**config.mk**
```make
export PLATFORM = asap7
export DESIGN_NAME = led_pattern_sequencer
export DESIGN_NICKNAME = d
export VERILOG_FILES = /design/src/rtl/led_pattern_sequencer.sv
export SDC_FILE = /design/constraint.sdc
export NUM_CORES = 1
export LEC_CHECK = 0
export BUFFER_PORTS_ARGS = -buffer_cell BUFx2_ASAP7_75t_R
export CAP_MARGIN = 40
export CELL_PAD_IN_SITES_DETAIL_PLACEMENT = 0
export CELL_PAD_IN_SITES_GLOBAL_PLACEMENT = 1
export CORE_MARGIN = 2
export CORE_UTILIZATION = 40
export CORNER = BC
export CTS_CLUSTER_DIAMETER = 10
export DETAILED_ROUTE_END_ITERATION = 16
export PLACE_DENSITY = 0.77
export SLEW_MARGIN = 20
export SYNTH_ARGS = -nofsm -noshare
export SYNTH_HDL_FRONTEND = slang
export SYNTH_SLANG_ARGS = --single-unit
```
**constraint.sdc**
```tcl
# times in ps, capacitances in fF
create_clock -name clk -period 200 [get_ports clk]
set_input_delay 20 -clock clk [delete_from_list [all_inputs] [get_ports clk]]
set_output_delay 20 -clock clk [all_outputs]
set_load 2 [all_outputs]
```
**src/rtl/led_pattern_sequencer.sv**
```systemverilog
// led_pattern_sequencer
//   Step-tick prescaler plus one-of-N position sequencer driving an LED bank.
//   Patterns: rotate-left, rotate-right, ping-pong, fill-bar.
//   Optional build macro LED_PWM_EN adds a duty input and a free-running
//   4-bit PWM counter that gates the LED drive (pos/step_pulse unaffected).
//
//   Ping-pong direction state:
//   state    | meaning
//   ---------+-----------------------------------------------
//   DIR_UP   | ping-pong walks toward N_LED-1
//   DIR_DOWN | ping-pong walks toward 0
//   (direction only changes while ping-pong is the active mode)

module led_pattern_sequencer #(
    parameter int N_LED    = 8,
    parameter int STEP_DIV = 600,
    parameter int POS_W    = $clog2(N_LED)
) (
    input  logic             clk,
    input  logic             rst_n,
    input  logic             en,
    input  logic [1:0]       mode,
`ifdef LED_PWM_EN
    input  logic [3:0]       duty,
`endif
    output logic [N_LED-1:0] led_select,
    output logic             step_pulse,
    output logic [POS_W-1:0] pos
);

    localparam int               PS_W     = $clog2(STEP_DIV);
    localparam logic [PS_W-1:0]  PS_LAST  = PS_W'(STEP_DIV - 1);
    localparam logic [PS_W-1:0]  PS_ONE   = PS_W'(1);
    localparam logic [POS_W-1:0] POS_LAST = POS_W'(N_LED - 1);
    localparam logic [POS_W-1:0] POS_ONE  = POS_W'(1);
    localparam logic [N_LED-1:0] LED_ONE  = N_LED'(1);

    typedef enum logic [1:0] {
        MODE_ROT_L = 2'b00,
        MODE_ROT_R = 2'b01,
        MODE_PING  = 2'b10,
        MODE_FILL  = 2'b11
    } mode_t;

    typedef enum logic {
        DIR_UP   = 1'b0,
        DIR_DOWN = 1'b1
    } dir_t;

    logic [PS_W-1:0]  prescaler;
    logic             tick;
    mode_t            mode_cur;
    dir_t             dir, dir_nxt, dir_eff;
    logic [POS_W-1:0] pos_nxt;
    logic [N_LED-1:0] pattern, pattern_nxt;
    logic [N_LED-1:0] onehot_nxt, fill_nxt;

    assign tick     = en && (prescaler == PS_LAST);
    assign mode_cur = mode_t'(mode);

    // Prescaler: counts while enabled, holds when frozen, wraps on tick.
    always_ff @(posedge clk or negedge rst_n) begin
        if (!rst_n) begin
            prescaler <= '0;
        end else if (tick) begin
            prescaler <= '0;
        end else if (en) begin
            prescaler <= prescaler + PS_ONE;
        end
    end

    // Next position and direction, evaluated only on a tick.
    always_comb begin
        pos_nxt = pos;
        dir_nxt = dir;
        dir_eff = dir;
        if (tick) begin
            case (mode_cur)
                MODE_ROT_L, MODE_FILL: begin
                    pos_nxt = (pos >= POS_LAST) ? '0 : pos + POS_ONE;
                end
                MODE_ROT_R: begin
                    pos_nxt = (pos == '0) ? POS_LAST : pos - POS_ONE;
                end
                MODE_PING: begin
                    // Flip first if pointing out of range, so pos never escapes.
                    if (dir == DIR_UP && pos >= POS_LAST) begin
                        dir_eff = DIR_DOWN;
                    end else if (dir == DIR_DOWN && pos == '0) begin
                        dir_eff = DIR_UP;
                    end
                    pos_nxt = (dir_eff == DIR_UP) ? pos + POS_ONE : pos - POS_ONE;
                    dir_nxt = dir_eff;
                    if (pos_nxt == POS_LAST) begin
                        dir_nxt = DIR_DOWN;
                    end else if (pos_nxt == '0) begin
                        dir_nxt = DIR_UP;
                    end
                end
                default: begin
                    pos_nxt = pos;
                end
            endcase
        end
    end

    // Pattern decode of the next position; only loaded on a tick.
    always_comb begin
        onehot_nxt = '0;
        fill_nxt   = '0;
        for (int i = 0; i < N_LED; i++) begin
            onehot_nxt[i] = (pos_nxt == POS_W'(i));
            fill_nxt[i]   = (POS_W'(i) <= pos_nxt);
        end
        pattern_nxt = pattern;
        if (tick) begin
            pattern_nxt = (mode_cur == MODE_FILL) ? fill_nxt : onehot_nxt;
        end
    end

    // Sequencer state register: position, direction, pattern, step pulse.
    always_ff @(posedge clk or negedge rst_n) begin
        if (!rst_n) begin
            pos        <= '0;
            dir        <= DIR_UP;
            pattern    <= LED_ONE;
            step_pulse <= 1'b0;
        end else begin
            pos        <= pos_nxt;
            dir        <= dir_nxt;
            pattern    <= pattern_nxt;
            step_pulse <= tick;
        end
    end

`ifdef LED_PWM_EN
    logic [3:0] pwm_cnt;
    logic       pwm_on;

    assign pwm_on = (pwm_cnt < duty);

    // Free-running PWM counter, independent of en.
    always_ff @(posedge clk or negedge rst_n) begin
        if (!rst_n) begin
            pwm_cnt <= '0;
        end else begin
            pwm_cnt <= pwm_cnt + 4'd1;
        end
    end

    // Gated LED drive; pattern changes land on the same edge as step_pulse.
    always_ff @(posedge clk or negedge rst_n) begin
        if (!rst_n) begin
            led_select <= '0;
        end else begin
            led_select <= pattern_nxt & {N_LED{pwm_on}};
        end
    end
`else
    assign led_select = pattern;
`endif

endmodule

```
==> run summary, run 1 <==
largest area contributor in the netlist -> DFFASRHQNx1
Final ANT Viol Nets -> 0
first-pass GRT wire length -> 638 µm
gpl congestion -> 0.499
dpl hpwl -> 299 µm
IO buf count -> 16
Root Driver -> BUFx2
worst path required time -> 235 ps
WL M4 -> 20 µm
drt pass-1 iters -> 2
Final Cycle Share -> 100%
Static Leak -> 15.6 nW
Iter 0 DRT Violations -> 46
vias in the first global route -> 1404
Synth Area per Inst -> 0.148 µm²
antenna cell count -> 0
prevailing post-synth register cell -> DFFASRHQNx1
via count -> 1437
clk sinks -> 23
largest cells by area after synthesis -> DFFASRHQNx1, NAND2x1, OAI21x1
pwr/cell area -> 25300 nW/µm²
Hold Violations, Final -> 0
final WL -> 370 µm
Sw Pwr -> 0.242 mW
Seq/Total Area, Yosys -> 43.8%
Worst-path clk slew -> 28 ps
gr usage total -> 3.86%
CTS max path bufs -> 2
H-tree depth -> 1
Hold Crit Depth -> 4
CP max FO -> 5
Worst Setup Start Kind -> flop
Max-Cap Viols -> 0
WL/cell -> 1.47 µm
Area Growth Syn to Fin -> 32.2%
Reg2Reg Depth -> 7
status -> finished, violations left
Mapped Cells -> 135
Die Y -> 11.1 µm
Async S/R FF share, synth -> 100%
Fmax -> 4980 MHz
reg2reg setup slack -> -0.9 ps
share of cells above drive strength 1 -> 42.3%
Cell Rows -> 25
yosys warns -> 1
slew margin rel. -> 76.1%
Pint -> 0.425 mW
most frequent cells in the layout -> DFFASRHQNx1, TIEHIx1, BUFx3
later-pin clock latency in the skew report -> 35 ps
share of the synthesized area in the top cell type -> 43.8%
Flop pwr share -> 38.2%
Num CTS Buffers -> 3
IR drop worst, VDD -> 0.00457 V
unrepaired setup endpoints after global routing -> true
design area -> 26.3 µm²
Placed Area -> 25.0 µm²
Core Area -> 47.0 µm²
hold_ws -> 7.75 ps
Starting Density -> 42.4%
PnR worst setup slack -> -0.912 ps
Yosys reg bits -> 23
Crit. End Element -> flop
Syn Std Cell Area -> 19.9 µm²
Setup CP Type -> reg -> reg
M3 WL -> 187 µm
worst hold path type -> in -> reg
Via density -> 5.73
Unique masters post-synth -> 34
M2 wire length -> 155 µm
total grt overflow -> 0
die outline area -> 122 µm²
switching portion of total power -> 36.3%
Clock Skew -> 3.09 ps
Die Wd -> 11.1 µm
fin crit period -> 201 ps
Comb pwr share -> 50.1%
pins over their slew limit -> 0
CTS tree -> done
clock power share -> 11.7%
# nets final -> 207
# IOs -> 17
failing checks -> setup timing
drt drc -> 0
Final setup viols -> 1
WP data arrival -> 236 ps
largest net degree at the start of global routing -> 24
Worst-Margin Slew -> 76.4 ps
## worst max-delay path, cell delays in order (launching register included)
cell,delay (ps)
DFFASRHQNx1,54
BUFx6f,20
XNOR2x2,22
OA21x2,17
OAI21x1,10
AO31x2,21
OR4x1,27
OA211x2,27
## timing repair
action | CTS | global route
gates resized for setup | 1 | 1
setup buffers | 4 | 1
endpoints found under the setup margin | 6 | 6
endpoints found under the hold margin | 22 | 2
pin swaps | 2 | 2
hold buffers | 1 | 1
cloned | 1 | 0
## synth_stat cells, drive strengths merged (2+ instances only)
master and count:
AND3 6, MAJ 2, AND4 4, INV 18
XOR2 2, OA211 2, AO21 7, OR5 2
AND2 6, OA21 7, AO22 3, NAND3 2
NAND2 10, DFFASRHQN 23, XNOR2 5, OR3 8
BUF 5, OR4 2, OAI21 7, AO31 3
NOR2 5
## layout make-up
cell class              instances  area [µm²]
flip-flops and latches         23        8.72
tie cells                      23        1.01
fillers                       279        20.7
well taps                      50        1.46
repair buffers                 44        3.73
inverters                      18       0.889
multi-input cells              89        10.2
clock buffers                   4       0.292
## cells by family after synthesis
logic type | count (synthesis) | synth area share (%)
AOI/OAI and AO/OA | 33 | 20.3
xor gates and xnor gates | 7 | 5.64
DFF | 23 | 43.8
other | 1 | 0.220
buffers and inverters | 23 | 7.03
adders and majority gates | 2 | 1.32
and+or+nand+nor | 46 | 21.7
## registers in the layout (all words and copies together), names as in the netlist
register and count:
dir 1, pos 3, led_select 8, prescaler 10
step_pulse 1
## power by group through the flow
stage / Clock (mW) / Combinational [mW] / Sequential [mW]
after CTS: 0.0804 / 0.333 / 0.255
final: 0.0782 / 0.334 / 0.255
after global routing: 0.0847 / 0.348 / 0.259
after detailed placement: 0 / 0.316 / 0.262
after floorplan: 0 / 0.209 / 0.271
after global placement: 0 / 0.313 / 0.261
## layer usage
metal	up-vias	global-route usage, %	share of wire [%]
M1	572	-	-
M2	816	8.56	42
M3	40	8.13	51
M4	9	1.11	5.4
M5	0	0.805	1.6
M6	0	0	0
M7	-	0	0
## stage by stage
stage	instances	util [%]	setup TNS, ps	total power, mW	setup slack (ps)
6_report	251	56.0	-0.912	0.667	-0.912
3_3_place_gp	239	53.2	0	0.573	0.0937
2_1_floorplan	157	-	-0.0535	0.480	-0.0535
3_5_place_dp	239	53.2	-3.45	0.577	-2.68
5_1_grt	251	56.0	-15.6	0.692	-4.57
4_1_cts	249	55.6	-0.751	0.668	-0.470
## final timing paths
check                                          from                        end
min in group asynchronous                     rst_n  led_select[6]$_DFFE_PN0P_
hold / removal                                   en   prescaler[8]$_DFFE_PN0P_
hold reg to reg            prescaler[9]$_DFFE_PN0P_   prescaler[9]$_DFFE_PN0P_
setup / recovery                   pos[1]$_DFF_PN0_  led_select[1]$_DFFE_PN0P_
max in group asynchronous                     rst_n  led_select[0]$_DFFE_PN1P_
setup reg to reg                   pos[1]$_DFF_PN0_  led_select[1]$_DFFE_PN0P_
Note: power is estimated with default switching activity, not from simulation.
==> inputs of run 2 (changes only) <==
Settings changed: ABC_AREA set to 1, SKIP_CTS_REPAIR_TIMING set to 1.
==> run summary, run 2 <==
Async S/R FF share, synth -> 100%
die outline area -> 128 µm²
total power -> 0.669 mW
Yosys reg bits -> 23
Root Driver -> BUFx2
Setup CP Type -> reg -> reg
Comb pwr share -> 49.0%
Worst Setup Start Kind -> flop
Post-Route Setup TNS -> -47.3 ps
WP data arrival -> 237 ps
pins over their slew limit -> 0
Worst-Margin Slew -> 75.6 ps
WL/cell -> 1.41 µm
status -> finished, violations left
Flop pwr share -> 38.3%
drt pass-1 iters -> 2
dpl hpwl -> 307 µm
Pint -> 0.400 mW
Seq/Total Area, Yosys -> 40.7%
Fmax -> 4780 MHz
Crit. End Element -> flop
Seq. cell area -> 8.72 µm²
CP max FO -> 7
switching portion of total power -> 40.2%
Cell Rows -> 26
share of cells above drive strength 1 -> 46.1%
# nets final -> 225
CTS max path bufs -> 2
clk sinks -> 23
final WL -> 383 µm
Die Y -> 11.3 µm
via count -> 1454
Starting Density -> 42.2%
failing checks -> hold timing, setup timing
worst hold path type -> in -> async
unrepaired setup endpoints after global routing -> true
Iter 0 DRT Violations -> 33
gr usage total -> 3.79%
largest net degree at the start of global routing -> 24
yosys warns -> 1
Max-Cap Viols -> 0
CTS tree -> done
clock power share -> 12.7%
first-pass GRT wire length -> 644 µm
total grt overflow -> 0
H-tree depth -> 1
Core Area -> 50.8 µm²
Final setup viols -> 8
Multi-input gate area -> 11.2 µm²
Synth top cells by count -> DFFASRHQNx1, INVx1, NAND2x1, OAI21x1, NOR2x1
slew margin rel. -> 76.4%
Hold Violations, Final -> 1
Sw Pwr -> 0.269 mW
largest cells by area after synthesis -> DFFASRHQNx1, OAI21x1, NAND2x1
later-pin clock latency in the skew report -> 38 ps
Largest regs -> prescaler (10), led_select (8), pos (3)
Via density -> 5.37
most flop-heavy register -> prescaler
Static Leak -> 17.1 nW
IR drop worst, VDD -> 0.00505 V
Synth Area per Inst -> 0.148 µm²
PnR worst setup slack -> -9.19 ps
most common cell in the netlist -> DFFASRHQNx1
gpl congestion -> 0.524
Die Wd -> 11.3 µm
share of the synthesized area in the top cell type -> 40.7%
IO buf count -> 16
Final Cycle Share -> 105%
Mapped Cells -> 145
Clock Skew -> 3.17 ps
drt drc -> 0
layout filler cell count -> 266
Final ANT Viol Nets -> 0
Num CTS Buffers -> 3
hold_ws -> -0.136 ps
antenna cell count -> 0
vias in the first global route -> 1436
FF-to-FF Start -> pos[0]$_DFF_PN0_
# IOs -> 17
Area Growth Syn to Fin -> 32.5%
pwr/cell area -> 23600 nW/µm²
most common cell after layout, fill and taps aside -> BUFx3
most frequent cells in the layout -> BUFx3, DFFASRHQNx1, TIEHIx1
fin crit period -> 209 ps
Worst-path clk slew -> 33 ps
largest area contributor in the netlist -> DFFASRHQNx1
Critical Path Source -> pos[0]$_DFF_PN0_
number of flip-flops in the largest register -> 10
Syn Std Cell Area -> 21.4 µm²
worst path required time -> 228 ps
Unique masters post-synth -> 29
prevailing post-synth register cell -> DFFASRHQNx1
## run 2: cell types whose count changed after synthesis, sizes merged, moves of 5 or more
cell,delta
AND2,-5
INV,+9
NAND2,+13
NOR2,+12
OAI21,+5
OR3,-8
XOR2,+5
## run 2: power by group through the flow
stage          logic, mW  clock network, mW  registers [mW]
5_1_grt            0.340             0.0899           0.260
4_1_cts            0.309             0.0854           0.257
3_3_place_gp       0.305                  0           0.260
6_report           0.328             0.0847           0.256
3_5_place_dp       0.308                  0           0.262
2_1_floorplan      0.210                  0           0.276
## run 2: layer usage
layer / GRT usage (%) / wire [µm]
M7: 0 / 0
M6: 0 / 0
M5: 1.02 / 9
M4: 1.21 / 21
M3: 8.43 / 212
M2: 7.56 / 139
## run 2: path summary, 6_finish.rpt
kind                                             end  slack [ps]  cells after the start
setup / recovery           led_select[0]$_DFFE_PN1P_          -9                      9
setup reg to reg           led_select[0]$_DFFE_PN1P_          -9                      9
min in group clk            prescaler[0]$_DFFE_PN0P_          12                      3
hold reg to reg            led_select[6]$_DFFE_PN0P_          41                      1
max in group asynchronous   prescaler[5]$_DFFE_PN0P_         156                      3
hold / removal              prescaler[3]$_DFFE_PN0P_        -0.1                      2
## run 2: worst max-delay path, stage by stage, from the launching register on
cell and delay [ps]:
DFFASRHQNx1 56, NAND2x1 26, XOR2x2 33, NAND2x2 7, NAND2x2 9, OAI21x1 19
BUFx3 23, NOR3x2 10, INVx2 6, AOI21x1 8
## run 2: through the flow
| stage | setup WS (ps) | std cells | cell area, µm² | hold slack [ps] | util, % |
|---|---|---|---|---|---|
| floorplan | -3.52 | 167 | 22.4 | -5.79 | - |
| global placement | -5.11 | 256 | 26.9 | 33.1 | 53.0 |
| detailed placement | -8.88 | 256 | 26.9 | 33.7 | 53.0 |
| CTS | -13.8 | 260 | 27.2 | -11.5 | 53.6 |
| finish | -9.19 | 271 | 28.4 | -0.136 | 55.9 |
| global route | -16.6 | 271 | 28.4 | 0.601 | 55.9 |
## run 2: cell type report
cell class	instances	area share (%)
well taps	52	5.34
inverters	27	4.73
clock buffers	3	0.771
flip-flops and latches	23	30.7
multi-input cells	91	39.6
repair buffers	51	15.0
tie cells	23	3.55
clock inverters	1	0.308
## run 2: cells by family (layout without fill, tap and decap cells)
kind of cell	after synthesis	count (layout)	share of synthesized area (%)
compound gates	29	29	15.5
xor+xnor	8	8	5.99
buf+inv	30	82	7.69
flops	23	23	40.7
other cells	1	23	0.204
simple gates	54	54	30.0
==> inputs of run 3 (changes only) <==
Settings changed: CTS_BUF_LIST set to BUFx8_ASAP7_75t_R.
==> run summary, run 3 (synthesis gave the netlist of run 2 again) <==
worst path required time -> 222 ps
vias in the first global route -> 1442
Iter 0 DRT Violations -> 32
Die Y -> 11.3 µm
# IOs -> 17
gr usage total -> 3.84%
drt pass-1 iters -> 2
Hold Violations, Final -> 0
CP peak stage delay -> 51 ps
CTS tree -> done
Via density -> 5.33
CTS max path bufs -> 2
Final setup viols -> 8
RR Endpoint -> led_select[5]$_DFFE_PN0P_
total power -> 0.711 mW
Num CTS Buffers -> 3
Die Wd -> 11.3 µm
H-tree depth -> 1
pwr/cell area -> 25200 nW/µm²
IO buf count -> 16
Final ANT Viol Nets -> 0
PnR worst setup slack -> -5.32 ps
Slowest cell on crit path -> DFFASRHQNx1
Max-Cap Viols -> 0
WL/cell -> 1.42 µm
unrepaired setup endpoints after global routing -> true
Starting Density -> 42.2%
most common cell after layout, fill and taps aside -> BUFx3
later-pin clock latency in the skew report -> 35 ps
Worst Setup Start Kind -> flop
Crit. End Element -> flop
dpl hpwl -> 307 µm
Worst Path Buf+Inv -> 1
final WL -> 379 µm
Clock Skew -> 1.44 ps
crit path cell chain -> NOR2x1, AOI21x1, AOI21x1, NAND2x1, NAND2x2, OAI21x1, BUFx3, NAND2x2, OAI21x1
failing checks -> setup timing
layout filler cell count -> 266
first-pass GRT wire length -> 648 µm
most flop-heavy register -> prescaler
worst hold path type -> in -> async
# nets final -> 220
Cell Rows -> 26
CP max FO -> 7
die outline area -> 128 µm²
fin crit period -> 205 ps
status -> finished, violations left
Core Area -> 50.8 µm²
FF-to-FF Start -> pos[0]$_DFF_PN0_
largest net degree at the start of global routing -> 24
reg2reg setup slack -> -5 ps
via count -> 1418
Reg2Reg Depth -> 9
Post-Route Setup TNS -> -29.5 ps
gpl congestion -> 0.524
Static Leak -> 16.9 nW
Fmax -> 4870 MHz
most frequent cells in the layout -> BUFx3, DFFASRHQNx1, TIEHIx1
WP data arrival -> 227 ps
slew margin rel. -> 76.2%
Largest regs -> prescaler (10), led_select (8), pos (3)
Setup CP Type -> reg -> reg
IR drop worst, VDD -> 0.00615 V
Root Driver -> BUFx8
clk sinks -> 23
drt drc -> 0
Worst-Margin Slew -> 76.3 ps
crit-path leading delay family -> compound AO/OA/AOI/OAI gates
pins over their slew limit -> 0
antenna cell count -> 0
number of flip-flops in the largest register -> 10
total grt overflow -> 0
share of cells above drive strength 1 -> 43.9%
Worst-path clk slew -> 14 ps
Final Cycle Share -> 103%
Area Growth Syn to Fin -> 31.7%
## run 3: worst max path at each step
stage                             startpoint                         to  cells after the start
finish                      pos[0]$_DFF_PN0_  led_select[5]$_DFFE_PN0P_                      9
detailed placement          pos[0]$_DFF_PN0_  led_select[7]$_DFFE_PN0P_                      8
global route                pos[0]$_DFF_PN0_  led_select[5]$_DFFE_PN0P_                      9
global placement            pos[0]$_DFF_PN0_  led_select[6]$_DFFE_PN0P_                      8
floorplan           prescaler[1]$_DFFE_PN0P_  led_select[1]$_DFFE_PN0P_                     11
CTS                         pos[0]$_DFF_PN0_  led_select[6]$_DFFE_PN0P_                      8
## run 3: area by class of cell
cell class,count,area [µm²],share of cell area [%]
flip-flops and latches,23,8.72,30.9
clock buffers,3,0.525,1.86
inverters,27,1.34,4.75
repair buffers,46,3.89,13.8
clock inverters,1,0.0875,0.310
multi-input cells,91,11.1,39.4
tie cells,23,1.01,3.57
well taps,52,1.52,5.37
## run 3: layer usage
metal | GRT usage (%) | vias to the layer above | wire, µm
M2 | 7.56 | 809 | 137
M5 | 1.21 | 0 | 11
M4 | 1.31 | 15 | 19
M7 | 0 | - | 0
M6 | 0 | 0 | 0
M3 | 8.45 | 28 | 210
M1 | - | 566 | -
## run 3: worst register-to-register path: cells and delay by family, from the launching register on
| family | cells | stage delay, ps |
|---|---|---|
| and+or+nand+nor | 4 | 53 |
| AOI/OAI and AO/OA | 4 | 64 |
| buffers and inverters | 1 | 24 |
| DFF | 1 | 51 |
## run 3: metrics by stage
| stage | instance area [µm²] | cells | utilization [%] | setup slack (ps) | hold WS, ps |
|---|---|---|---|---|---|
| floorplan | 22.4 | 167 | - | -3.52 | -5.79 |
| global placement | 26.9 | 256 | 53.0 | -5.11 | 33.1 |
| detailed placement | 26.9 | 256 | 53.0 | -8.88 | 33.7 |
| CTS | 27.5 | 260 | 54.2 | -10.5 | -4.19 |
| global route | 28.2 | 266 | 55.5 | -13.3 | 5.39 |
| finish | 28.2 | 266 | 55.5 | -5.32 | 5.47 |
## run 3: report_power, final
part	internal, mW	leakage [nW]	switching, mW	total [mW]
Clock	0.0714	0.522	0.0628	0.134
Sequential	0.208	2.60	0.0499	0.258
Combinational	0.163	13.7	0.156	0.319
